[config.mk]
export PLATFORM = ihp-sg13g2
export DESIGN_NAME = corefifo_wr_stage
export DESIGN_NICKNAME = d
export VERILOG_FILES = /design/src/rtl/corefifo_wr_stage.sv
export SDC_FILE = /design/constraint.sdc
export NUM_CORES = 1
export LEC_CHECK = 0
export ABC_AREA = 1
export BUFFER_PORTS_ARGS = -buffer_cell sg13g2_buf_2
export CORE_UTILIZATION = 35
export DETAILED_ROUTE_END_ITERATION = 10
export PLACE_DENSITY = 0.53
export SLEW_MARGIN = 20
export SYNTH_ARGS = -nofsm -noshare
export SYNTH_HDL_FRONTEND = slang
export SYNTH_SLANG_ARGS = --single-unit
[constraint.sdc]
create_clock -name wr_clk -period 2.4 [get_ports wr_clk]
set_input_delay 0.48 -clock wr_clk [delete_from_list [all_inputs] [get_ports wr_clk]]
set_output_delay 0.48 -clock wr_clk [all_outputs]
set_load 0.005 [all_outputs]
[src/rtl/corefifo_wr_stage.sv]
// Write-side ingress stage for COREFIFO: a 2-entry skid buffer that registers s_ready
// and drives the FIFO write port, with a registered write acknowledge and a write count.
module corefifo_wr_stage #(
  parameter int WWIDTH    = 10,
  parameter int CNT_WIDTH = 16
) (
  input  logic                 wr_clk,
  input  logic                 sresetn_wclk,
  input  logic                 s_valid,
  input  logic [WWIDTH-1:0]    s_din,
  output logic                 s_ready,
  output logic [WWIDTH-1:0]    fifo_din,
  output logic                 fifo_we,
  input  logic                 fifo_full,
  output logic                 wr_ack,
  output logic [CNT_WIDTH-1:0] wr_count,
  output logic [1:0]           occupancy
);

  typedef enum logic [1:0] {
    ST_EMPTY = 2'd0,
    ST_ONE   = 2'd1,
    ST_TWO   = 2'd2
  } state_t;

  state_t               state_q, state_d;
  logic [WWIDTH-1:0]    main_q, main_d;
  logic [WWIDTH-1:0]    skid_q, skid_d;
  logic                 s_ready_q, s_ready_d;
  logic                 wr_ack_q, wr_ack_d;
  logic [CNT_WIDTH-1:0] wr_count_q, wr_count_d;
  logic                 main_valid;
  logic                 push;
  logic                 pop;

  always_comb begin
    main_valid = (state_q != ST_EMPTY);
    push       = s_valid & s_ready_q;
    pop        = main_valid & ~fifo_full;
  end

  always_comb begin
    state_d = state_q;
    main_d  = main_q;
    skid_d  = skid_q;
    case (state_q)
      ST_EMPTY: begin
        if (push) begin
          main_d  = s_din;
          state_d = ST_ONE;
        end
      end
      ST_ONE: begin
        if (push && pop) begin
          main_d = s_din;
        end else if (push) begin
          skid_d  = s_din;
          state_d = ST_TWO;
        end else if (pop) begin
          state_d = ST_EMPTY;
        end
      end
      ST_TWO: begin
        // s_ready is low here, so only the skid-to-main move can happen
        if (pop) begin
          main_d  = skid_q;
          state_d = ST_ONE;
        end
      end
      default: state_d = ST_EMPTY;
    endcase
    s_ready_d  = (state_d != ST_TWO);
    wr_ack_d   = pop;
    wr_count_d = wr_count_q + {{(CNT_WIDTH-1){1'b0}}, pop};
  end

  always_ff @(posedge wr_clk) begin
    if (!sresetn_wclk) begin
      state_q    <= ST_EMPTY;
      main_q     <= '0;
      s_ready_q  <= 1'b0;
      wr_ack_q   <= 1'b0;
      wr_count_q <= '0;
    end else begin
      state_q    <= state_d;
      main_q     <= main_d;
      s_ready_q  <= s_ready_d;
      wr_ack_q   <= wr_ack_d;
      wr_count_q <= wr_count_d;
    end
  end

  // Skid data is only ever read while qualified by state, so it carries no reset
  always_ff @(posedge wr_clk) begin
    skid_q <= skid_d;
  end

  always_comb begin
    occupancy = 2'd0;
    case (state_q)
      ST_ONE:  occupancy = 2'd1;
      ST_TWO:  occupancy = 2'd2;
      default: occupancy = 2'd0;
    endcase
  end

  assign fifo_we  = pop;
  assign fifo_din = main_q;
  assign s_ready  = s_ready_q;
  assign wr_ack   = wr_ack_q;
  assign wr_count = wr_count_q;

endmodule
# Yosys cells after proc, flatten, opt, wreduce, memory -nomap -nowiden
# Cells that the tools add are included.
# word_totals
reg_bits,40
input_bits,14
out_inout_bits,31
word_cells,34
# classes
n_addsub,1
n_eq_ne,6
muxes,11
bitwise,4
n_reduce_logical,6
# op_table
operator,count
10-bit two-way mux,3
10-bit case mux with 3 select lines,1
16-bit by 1-bit adder with 16-bit output,1
2-bit two-way mux,5
"2-bit inequality test, second input constant",4
2-bit case mux with 3 select lines,1
2-bit case mux with 2 select lines,1
4-bit AND reduction,1
3-bit AND reduction,1
3-bit nonzero test,1
1-bit AND,2
"2-bit by 1-bit equality test with 1-bit output, second input constant",1
"2-bit equality test, second input constant",1
2-bit logical NOT,1
1-bit inverter,2
2-bit nonzero test,1
1-bit logical AND,1

# Depth between registers and ports, before layout
# Gate-level depths: netlist (run 1).
# depth
word_depth,7
ltp_mapped,11
ltp_nobuf,11

# Least setup slack after synthesis (run 1)
# No wires, ideal clock.
# synth_timing
path_kind,input port to flip-flop
from,input fifo_full
to,"register wr_count_q[15], in the netlist wr_count[15]"
setup_ns,0.120
t_arrival_ns,1.646
required_time_ns,2.280
slack_ns,0.634
path_stages,10
n_path_buf,0
path_cell_list,nor3_2 nand4_1 nor3_2 nand3_1 nor3_2 nand3_1 nor3_2 nand2_2 nand2b_2 nor2b_2
# synth_between
elab_chain_cells,3
# synth_lines
element,line_no,source
from (decl),14,"input logic fifo_full,"
1-bit inverter,39,pop = main_valid & ~fifo_full;
1-bit AND,39,
16-bit by 1-bit adder with 16-bit output,74,"wr_count_d = wr_count_q + {{(CNT_WIDTH-1){1'b0}}, pop};"
to (signal assigned),89,wr_count_q <= wr_count_d;
to (decl),31,"logic [CNT_WIDTH-1:0] wr_count_q, wr_count_d;"
# Every way passes these cells.
# A chain may end at the register's enable or synchronous reset.

# Final worst setup path (run 1)
# Same ends and word-level chain as after synthesis.

==> results.md, run 1 <==
* CTS tree: built
* Post-CTS sizing at 0
* Initial antenna violation count at 0
* Metal3 GRT Util at ~8.1%
* Postcts setup bufs at 0
* Crit path kind: primary input to register
* Most Used Layer, Global Route: Metal2
* Routability cong. at roughly 0.48
* Hold_buf cts at 0
* Die area at between 15000 and 20000 sq um
* Cell taking the most area after synthesis: dfrbpq_1
* Cell Chain, Critical Path: buf_2 -> nor3_2 -> nand4_1 -> nor3_2 -> nand3_1 -> nor3_2 -> nand3_1 -> nor3_2 -> nand2_2 -> nand2b_2 -> nor2b_2
* Final setup viols at 0
* Num Clock Sinks at 40
* Chip Height at ~130 um
* MaxCap Viol Count at 0
* Post-synthesis register bit count at 40
* Initial Util at between 30% and 40%
* Worst ir drop on vdd at approximately 1400 uV
* Crit path arrival time at 1960 ps
* Count of pins over their slew limit at 0
* Remaining Overflow, GRT at 0
* DR iter-0 viols at 89
* Utilization after layout at 45.2%
* Fin crit share at 77.3%
* F_max at roughly 540 MHz
* Filler cells at 581
* Core box area at 9070 sq um
* Total Power at 0.00135 W
* Outcome: completed
* CTS buffer count at 9
* TNS Setup at 0 ps
* Syn avg cell area at around 16 sq um
* Fin. Hold Viols at 0
* Most used cell, CP: nor3_2
* Residual DRC count at 0
* Setup crit start kind: primary input
* DR vias at around 1400
* Worst-Skew Late Latency at 230 ps
* RSZ-0062 raised after global routing: false
* Die X-Extent at 132 um
* Share of post-route cells with drive strength above 1 at between 20% and 30%
* Post-layout minimum cycle time at 1850 ps
* Vias in the first global route at 1545
* I/O Pins at 45
* Drt pass-1 iters at 6
* Req. time, crit path at about 2500 ps
* PwrDens at 329 nW/um^2
* DP Wirelength at 4.45 mm
* CP max-delay cell: nand4_1
* Tapcell Cnt at 0
* Worst-path clk slew at 40 ps
* Antenna viol nets, final at 0
* Routed Wire Length at approximately 5.5 mm
* Tightest Pin Transition at 305 ps
* Final net count at between 300 and 400
* Sequential-to-total area share from yosys stat at 60.1%
* Inserted Diodes at 0
* GR Layer Usage Metal4 at 0%
* First-pass GRT wire length at 9.13 mm
* Min-Delay Path Class: register to register
* DP Cell Count at just under 300
* Cells after Synth at 202
* Max_slew headroom at 87.8%
* Non-filler cells, final at 298
* Port bufs at 44
* Post-Syn Area at ~3300 sq um
* Gr usage total at 4.84%
* Largest net degree at the start of global routing at 9
* Yosys synthesis warning count at 1
* Clk Tree Root Cell: buf_4
* Clk buf depth at 2
* Ranking of synthesized cells by area: dfrbpq_1 60%, nor2_1 7.1%, a21oi_1 6.7%
* Wire per inst at 18.6 um
* Netlist cell types at 19
* Via density at about 4.7
* Num rows at 25
* # H-tree levels at 3
* Max-fanout violation count at 0
* Clk_skew at 5.00 ps
* Leakage at 321 nW
* Worst setup EP type: register
* Area growth, synth to finish at 25.8%
* Peak per-stage delay on the critical path at 200 ps
* GRT Metal2 Usage at 11.7%
* Top-area cell type share of the netlist area at 60.1%
* Worst-path maximum fanout at 7
-- cell usage in the layout (no fill, tap or decap) --
cell	synthesis	routed
buf_2	0	44
dfrbpq_1	40	40
tiehi	1	40
nor2_1	32	32
inv_1	31	31
a21oi_1	24	24
o21ai_1	19	19
nand2_1	15	15
nor3_1	15	15
buf_1	7	11
buf_4	0	9
nand3_1	5	5
nor3_2	4	4
nor2b_1	2	2
nor2_2	1	1
a22oi_1	1	1
nand4_1	1	1
nand2_2	1	1
and2_1	1	1
nand2b_2	1	1
nor2b_2	1	1
-- critical path: cells and delay by family --
kind	cells	cell delay (ps)
buffers and inverters	1	90
AND/OR/NAND/NOR	10	1380
-- power breakdown --
group	internal, W	switching [W]
sequential	0.000969	0.0000160
combinational	0.0000340	0.0000465
clock	0.000137	0.000146
total	0.00114	0.000208
-- state kept, by name (all words and copies together) (netlist names) --
name and cells:
wr_count 16, fifo_din 10, skid_q 10, state_q 2
s_ready 1, wr_ack 1
-- stage by stage --
| stage | hold WS [ps] | instance area [sq um] | setup WS (ps) |
|---|---|---|---|
| floorplan | 269 | 3550 | 634 |
| global placement | 281 | 3970 | 386 |
| detailed placement | 284 | 3970 | 292 |
| CTS | 297 | 4100 | 533 |
| global route | 309 | 4100 | 321 |
| finish | 292 | 4100 | 546 |
-- routing by layer --
layer,share of wire [%],vias up,wire (um)
Metal5,0,-,0
Metal4,1.3,0,74
Metal3,48,10,2630
Metal2,51,558,2820
Metal1,-,839,-
-- cell type report --
class | instances | area [sq um] | area share (%)
clock buffers | 9 | 131 | 3.18
inverters | 31 | 169 | 4.11
multi-input cells | 123 | 1080 | 26.2
flip-flops and latches | 40 | 1960 | 47.7
tie cells | 40 | 290 | 7.07
repair buffers | 55 | 479 | 11.7
-- path summary, 6_finish.rpt --
kind	from	end	slack, ps	depth (start not counted)
setup / recovery	fifo_full	wr_count[15]	550	11
hold / removal	skid_q[1]	skid_q[1]	290	2
setup reg to reg	state_q[0]	wr_count[15]	650	11
hold reg to reg	skid_q[1]	skid_q[1]	290	2
-- cells in the mapped netlist --
library cell   n
dfrbpq_1      40
nor2_1        32
inv_1         31
a21oi_1       24
o21ai_1       19
nand2_1       15
nor3_1        15
buf_1          7
nand3_1        5
nor3_2         4
nor2b_1        2
a22oi_1        1
and2_1         1
nand2_2        1
nand2b_2       1
nand4_1        1
nor2_2         1
nor2b_2        1
tiehi          1
-- cell families (layout without fill, tap and decap cells) --
logic type,after synthesis,count (layout),synth area share [%]
buffers and inverters,38,95,6.73
and+or+nand+nor,79,79,20.7
other,1,40,0.222
DFF,40,40,60.1
AOI/OAI and AO/OA,44,44,12.3
No activity file was read; power rests on OpenSTA's default activity.
==> inputs of run 2 (changes only) <==
Settings changed: PLACE_DENSITY 0.53 to 0.56.
Clock period 2.4 ns to 1.5 ns, I/O delays scaled along.
==> run 2 against run 1 <==
Against the previous run:
- setup slack worse by 520 ps
- cell count up 4.0%
- total power up 60%
- sequential share of layout area down 0.94 points
- hold slack worse by 30 ps
- sequential power up 60%
- flip-flop and latch count unchanged
- non-clock buffer count up 12
- core utilization up 1.0 points
- global-route usage down 0.11 points
- cell area up 2.3%
- register-to-register slack worse by 630 ps
==> results.md, run 2 (same netlist as run 1, synthesis figures left out) <==
* F_max at 676 MHz
* Worst ir drop on vdd at 6080 uV (+330%)
* Fin. Hold Viols at 0 (unchanged)
* Crit path arrival time at 1590 ps (-370 ps)
* Post-layout minimum cycle time at 1480 ps
* Largest net degree at the start of global routing at 9 (unchanged)
* Outcome: completed
* Crit path launch: wr_count[0]
* Commonest non-fill, non-tap cell in the layout: buf_2
* Routed Wire Length at 5.64 mm (+1.9%)
* Fin crit share at 98.6%
* # H-tree levels at 3 (unchanged)
* Initial Util at 36.0% (unchanged)
* Most frequent cells in the layout: 44 x buf_2, 40 x tiehi, 37 x dfrbpq_1, 32 x nor2_1, 30 x inv_1
* Metal2 Wirelength at 2.98 mm (+5.6%)
* DP Wirelength at 4.37 mm (-1.8%)
* Min-Delay Path Class: primary input to register
* Clk_skew at 3.63 ps (-1.37 ps)
* Worst-Skew Late Latency at 220 ps (about the same)
* Setup crit start kind: register
* Gr usage total at 4.73% (-0.11 points)
* Max FFs per register at 16 (unchanged)
* Max-fanout violation count at 0 (unchanged)
* Final net count at 326 (+3.8%)
* Clk Tree Root Cell: buf_4
* Via density at 4.75 (+0.71%)
* Worst r2r dst: wr_count[15]
* FF-to-FF setup slack at 20 ps (-630 ps)
* Share of post-route cells with drive strength above 1 at 21.0% (+0.50 points)
* Initial antenna violation count at 0 (unchanged)
* FF-to-FF Start: wr_count[0]
* Tightest Pin Transition at 295 ps (-9.44 ps)
* Max_slew headroom at 88.2% (+0.38 points)
* Num Clock Sinks at 40 (unchanged)
* Antenna viol nets, final at 0 (unchanged)
* CTS tree: built
* MaxCap Viol Count at 0 (unchanged)
* Tapcell Cnt at 0 (unchanged)
* WHS at 262 ps (-30.4 ps)
* Total Power at 0.00215 W (+60%)
* Num rows at 25 (unchanged)
* Filler cells at 575 (-1.0%)
* Reg2reg path depth at 11 (unchanged)
* DR vias at 1474 (+4.8%)
* Core box area at 9070 sq um (unchanged)
* Final setup viols at 0 (unchanged)
* Leakage at 316 nW (-1.6%)
* CTS buffer count at 9 (unchanged)
* Die area at 17300 sq um (unchanged)
* End of the critical path: wr_count[15]
* Port bufs at 44 (unchanged)
* Die X-Extent at 132 um (unchanged)
* Remaining Overflow, GRT at 0 (unchanged)
* DR iter-0 viols at 56 (-37%)
* Worst setup EP type: register
* Metal4 routed WL at 26 um (-65%)
* Area growth, synth to finish at 28.7%
* Routability cong. at 0.479 (unchanged)
* Worst-path maximum fanout at 4 (-3)
* I/O Pins at 45 (unchanged)
* Worst-path clk slew at 40 ps (about the same)
* Inserted Diodes at 0 (unchanged)
* RSZ-0062 raised after global routing: true
* Metal3 Wirelength at 2.63 mm (-0.19%)
* Residual DRC count at 0 (unchanged)
* Wire per inst at 18.2 um (-2.0%)
* Count of pins over their slew limit at 0 (unchanged)
* Drt pass-1 iters at 4 (-2)
* First-pass GRT wire length at 8.98 mm (-1.7%)
* Vias in the first global route at 1581 (+2.3%)
* WHS Path Cells at 3 (+1)
* PwrDens at 513 nW/um^2 (+56%)
* Crit path kind: register to register
* Chip Height at 132 um (unchanged)
* Clk buf depth at 2 (unchanged)
* Req. time, crit path at 1610 ps (-900 ps)
## run 2: cell types whose count changed in the layout (fill, tap and decap cells not counted)
cell / previous run / this run
buf_1: 11 / 23
inv_2: 0 / 1
dfrbpq_2: 0 / 3
dfrbpq_1: 40 / 37
inv_1: 31 / 30
## run 2: stage by stage
stage | utilization [%] | setup TNS (ps) | cell area (sq um) | instances | setup slack (ps)
4_1_cts | 46.0 | 0 | 4170 | 307 | 9.54
3_3_place_gp | 44.5 | -28.7 | 4040 | 298 | -28.7
6_report | 46.3 | 0 | 4200 | 310 | 21.4
3_5_place_dp | 44.5 | -200 | 4040 | 298 | -108
2_1_floorplan | - | -132 | 3550 | 241 | -85.8
5_1_grt | 46.3 | -87.0 | 4200 | 310 | -71.1
## run 2: layout make-up
cell class / count / area (sq um) / area share, %
Clock buffer: 9 / 131 / 3.11
Inverter: 31 / 171 / 4.06
Multi-Input combinational cell: 123 / 1080 / 25.6
Sequential cell: 40 / 1970 / 46.8
Tie cell: 40 / 290 / 6.91
Timing Repair Buffer: 67 / 566 / 13.5
## run 2: power by group
group          switching, W  internal (W)  total [W]
Combinational     0.0000751     0.0000557   0.000131
Clock              0.000227      0.000220   0.000447
Sequential        0.0000256       0.00155    0.00158
## run 2: worst min path at each step
stage / start / to / slack [ps]
3_5_place_dp: skid_q[1] / skid_q[1] / 280
4_1_cts: s_din[1] / skid_q[1] / 250
5_1_grt: s_din[2] / skid_q[2] / 250
3_3_place_gp: skid_q[6] / skid_q[6] / 280
6_report: s_din[1] / skid_q[1] / 260
2_1_floorplan: skid_q[2] / skid_q[2] / 270
## run 2: layer usage
layer / global-route usage (%) / up-vias / part of all wire, %
Metal2: 11.1 / 608 / 53
Metal5: 0 / - / 0
Metal4: 0 / 0 / 0.46
Metal1: - / 860 / -
Metal3: 8.14 / 6 / 47
## run 2: critical path: stages, from the launching register on
cell and delay (ps):
dfrbpq_2 200, inv_2 30, nor3_2 100, nand4_1 150, nor3_2 110, nand3_1 130, nor3_2 110, nand3_1 140
nor3_2 190, nand2_2 90, nand2b_2 40, nor2b_2 90
## run 2: what timing repair did
action                                  CTS  global route
endpoints found under the setup margin    0             4
hold buffers                              0             0
setup buffers                             0             3
resized for setup                         0             4
==> inputs of run 3 (changes only) <==
Settings changed: CTS_BUF_LIST from default to sg13g2_buf_8, RECOVER_POWER from default to 100, SETUP_SLACK_MARGIN from default to 0.4.
==> run 3 against run 2 <==
Against the previous run:
- register-to-register slack improved by 40 ps
- hold slack improved by 26 ps
- first-iteration DRC count increased by 32%
- critical endpoint unchanged
- largest power group unchanged
==> results.md, run 3 (same netlist as run 1, synthesis figures left out) <==
* Largest net degree at the start of global routing at 9 (unchanged)
* Residual DRC count at 0 (unchanged)
* Remaining Overflow, GRT at 0 (unchanged)
* Req. time, crit path at 1550 ps (-60 ps)
* Hold_buf cts at 0 (unchanged)
* FF-to-FF setup slack at 60 ps (+40 ps)
* Initial antenna violation count at 0 (unchanged)
* Via density at 4.58 (-3.6%)
* Inserted Diodes at 0 (unchanged)
* Worst r2r dst: wr_count[15]
* Crit path launch: wr_count[0]
* Most frequent cells in the layout: 52 x buf_1, 40 x tiehi, 37 x dfrbpq_1, 26 x buf_2
* Num Clock Sinks at 40 (unchanged)
* Die area at 17300 sq um (unchanged)
* CTS tree: built
* Outcome: completed
* Routed Wire Length at 6.01 mm (+6.7%)
* DR vias at 1494 (+1.4%)
* RSZ-0062 raised after global routing: true
* Max_slew headroom at 93.0% (+4.7 points)
* Clk Tree Root Cell: buf_8
* Metal3 Wirelength at 2.55 mm (-3.0%)
* Fin. Hold Viols at 0 (unchanged)
* MaxCap Viol Count at 0 (unchanged)
* TNS Setup at 0 ps (unchanged)
* Final setup viols at 0 (unchanged)
* Leakage at 303 nW (-4.3%)
* Die X-Extent at 132 um (unchanged)
* DP Cell Count at 299 (+0.34%)
* # H-tree levels at 3 (unchanged)
* Initial Util at 36.0% (unchanged)
* Crit path kind: register to register
* Total Power at 0.00242 W (+13%)
* PwrDens at 542 nW/um^2 (+5.6%)
* Gr usage total at 4.86% (+0.13 points)
* Worst-Skew Late Latency at 170 ps (-50 ps)
* Tightest Pin Transition at 176 ps (-119 ps)
* Commonest non-fill, non-tap cell in the layout: buf_1
* Max FFs per register at 16 (unchanged)
* DR iter-0 viols at 74 (+32%)
* Net switching power at 0.000371 W (+13%)
* Combinational Power Share at 5.6% (-0.5 points)
* First-pass GRT wire length at 9.24 mm (+3.0%)
* P_int at 0.00205 W (+12%)
* FF-to-FF Start: wr_count[0]
* Sw Share at 15.3% (+0.11 points)
* CTS buffer count at 9 (unchanged)
* DP Wirelength at 4.49 mm (+2.9%)
* Share of power burned in registers at 65.2% (-8.0 points)
* Antenna viol nets, final at 0 (unchanged)
* Metal4 routed WL at 21 um (-19%)
* Routability cong. at 0.492 (+2.8%)
* Clk network pwr share at 29.1% (+8.4 points)
* Drt pass-1 iters at 4 (unchanged)
* Reg2reg path depth at 11 (unchanged)
* Clk_skew at 1.71 ps (-1.92 ps)
* Post-layout minimum cycle time at 1440 ps (-39.8 ps)
* Vias in the first global route at 1566 (-0.95%)
* Tapcell Cnt at 0 (unchanged)
* End of the critical path: wr_count[15]
* Share of post-route cells with drive strength above 1 at 20.9% (-0.11 points)
* Setup crit start kind: register
* I/O Pins at 45 (unchanged)
* Crit path arrival time at 1490 ps (-100 ps)
* Min-Delay Path Class: register to register
* Worst ir drop on vdd at 8610 uV (+42%)
* Metal2 Wirelength at 3.44 mm (+15%)
* Worst setup EP type: register
* Wire per inst at 18.4 um (+1.4%)
* Worst-path maximum fanout at 4 (unchanged)
* Worst-path clk slew at 30 ps (about the same)
* Chip Height at 132 um (unchanged)
* Max-fanout violation count at 0 (unchanged)
* Core box area at 9070 sq um (unchanged)
* Area growth, synth to finish at 37.2%
* Final net count at 342 (+4.9%)
* Num rows at 25 (unchanged)
* Fin crit share at 95.9% (-2.7 points)
* Count of pins over their slew limit at 0 (unchanged)
* Clk buf depth at 2 (unchanged)
* Port bufs at 44 (unchanged)
* F_max at 695 MHz (+2.8%)
* Non-filler cells, final at 326 (+5.2%)
run 3: per-stage QoR:
stage	cell area, sq um	setup slack [ps]	util, %	hold slack (ps)
floorplan	3550	-85.8	-	269
global placement	4050	-30.6	44.6	279
detailed placement	4050	-74.5	44.6	284
CTS	4370	78.6	48.1	293
global route	4470	-70.2	49.3	308
finish	4470	61.2	49.3	288
run 3: worst min-delay path by stage:
stage	to	slack, ps	cells past startpoint	startpoint
2_1_floorplan	skid_q[2]	270	2	skid_q[2]
3_3_place_gp	skid_q[6]	280	2	skid_q[6]
3_5_place_dp	skid_q[6]	280	2	skid_q[6]
4_1_cts	skid_q[3]	290	2	skid_q[3]
5_1_grt	skid_q[6]	310	2	skid_q[6]
6_report	skid_q[7]	290	2	skid_q[7]
run 3: worst max-delay path: stages (launching register included):
cell and delay [ps]:
dfrbpq_2 190, inv_2 30, nor3_2 100, nand4_1 160, nor3_2 110, nand3_1 130, nor3_2 100, nand3_1 130
nor3_2 170, nand2_2 90, nand2b_2 40, nor2b_2 90
run 3: cell type report:
cell class,count,area [sq um]
Inverter,31,180
Tie cell,40,290
Sequential cell,40,1970
Fill cell,573,4600
Clock buffer,9,212
Timing Repair Buffer,83,704
Multi-Input combinational cell,123,1120
run 3: timing repair:
| item | in CTS | in global routing |
|---|---|---|
| gates resized for setup | 14 | 21 |
| setup endpoints to repair | 9 | 30 |
| pin swaps | 1 | 6 |
| setup buffers | 9 | 9 |
run 3: per-layer routing:
layer	part of all wire, %	GRT usage [%]	vias up
Metal5	0	0	-
Metal3	42	8.14	4
Metal4	0.35	0	0
Metal1	-	-	896
Metal2	57	11.7	594
run 3: power by group through the flow:
stage / clock (W) / combinational, W / sequential (W)
2_1_floorplan: 0 / 0.0000774 / 0.00159
3_3_place_gp: 0 / 0.000130 / 0.00159
3_5_place_dp: 0 / 0.000133 / 0.00159
4_1_cts: 0.000735 / 0.000137 / 0.00158
5_1_grt: 0.000770 / 0.000160 / 0.00159
6_report: 0.000707 / 0.000137 / 0.00158
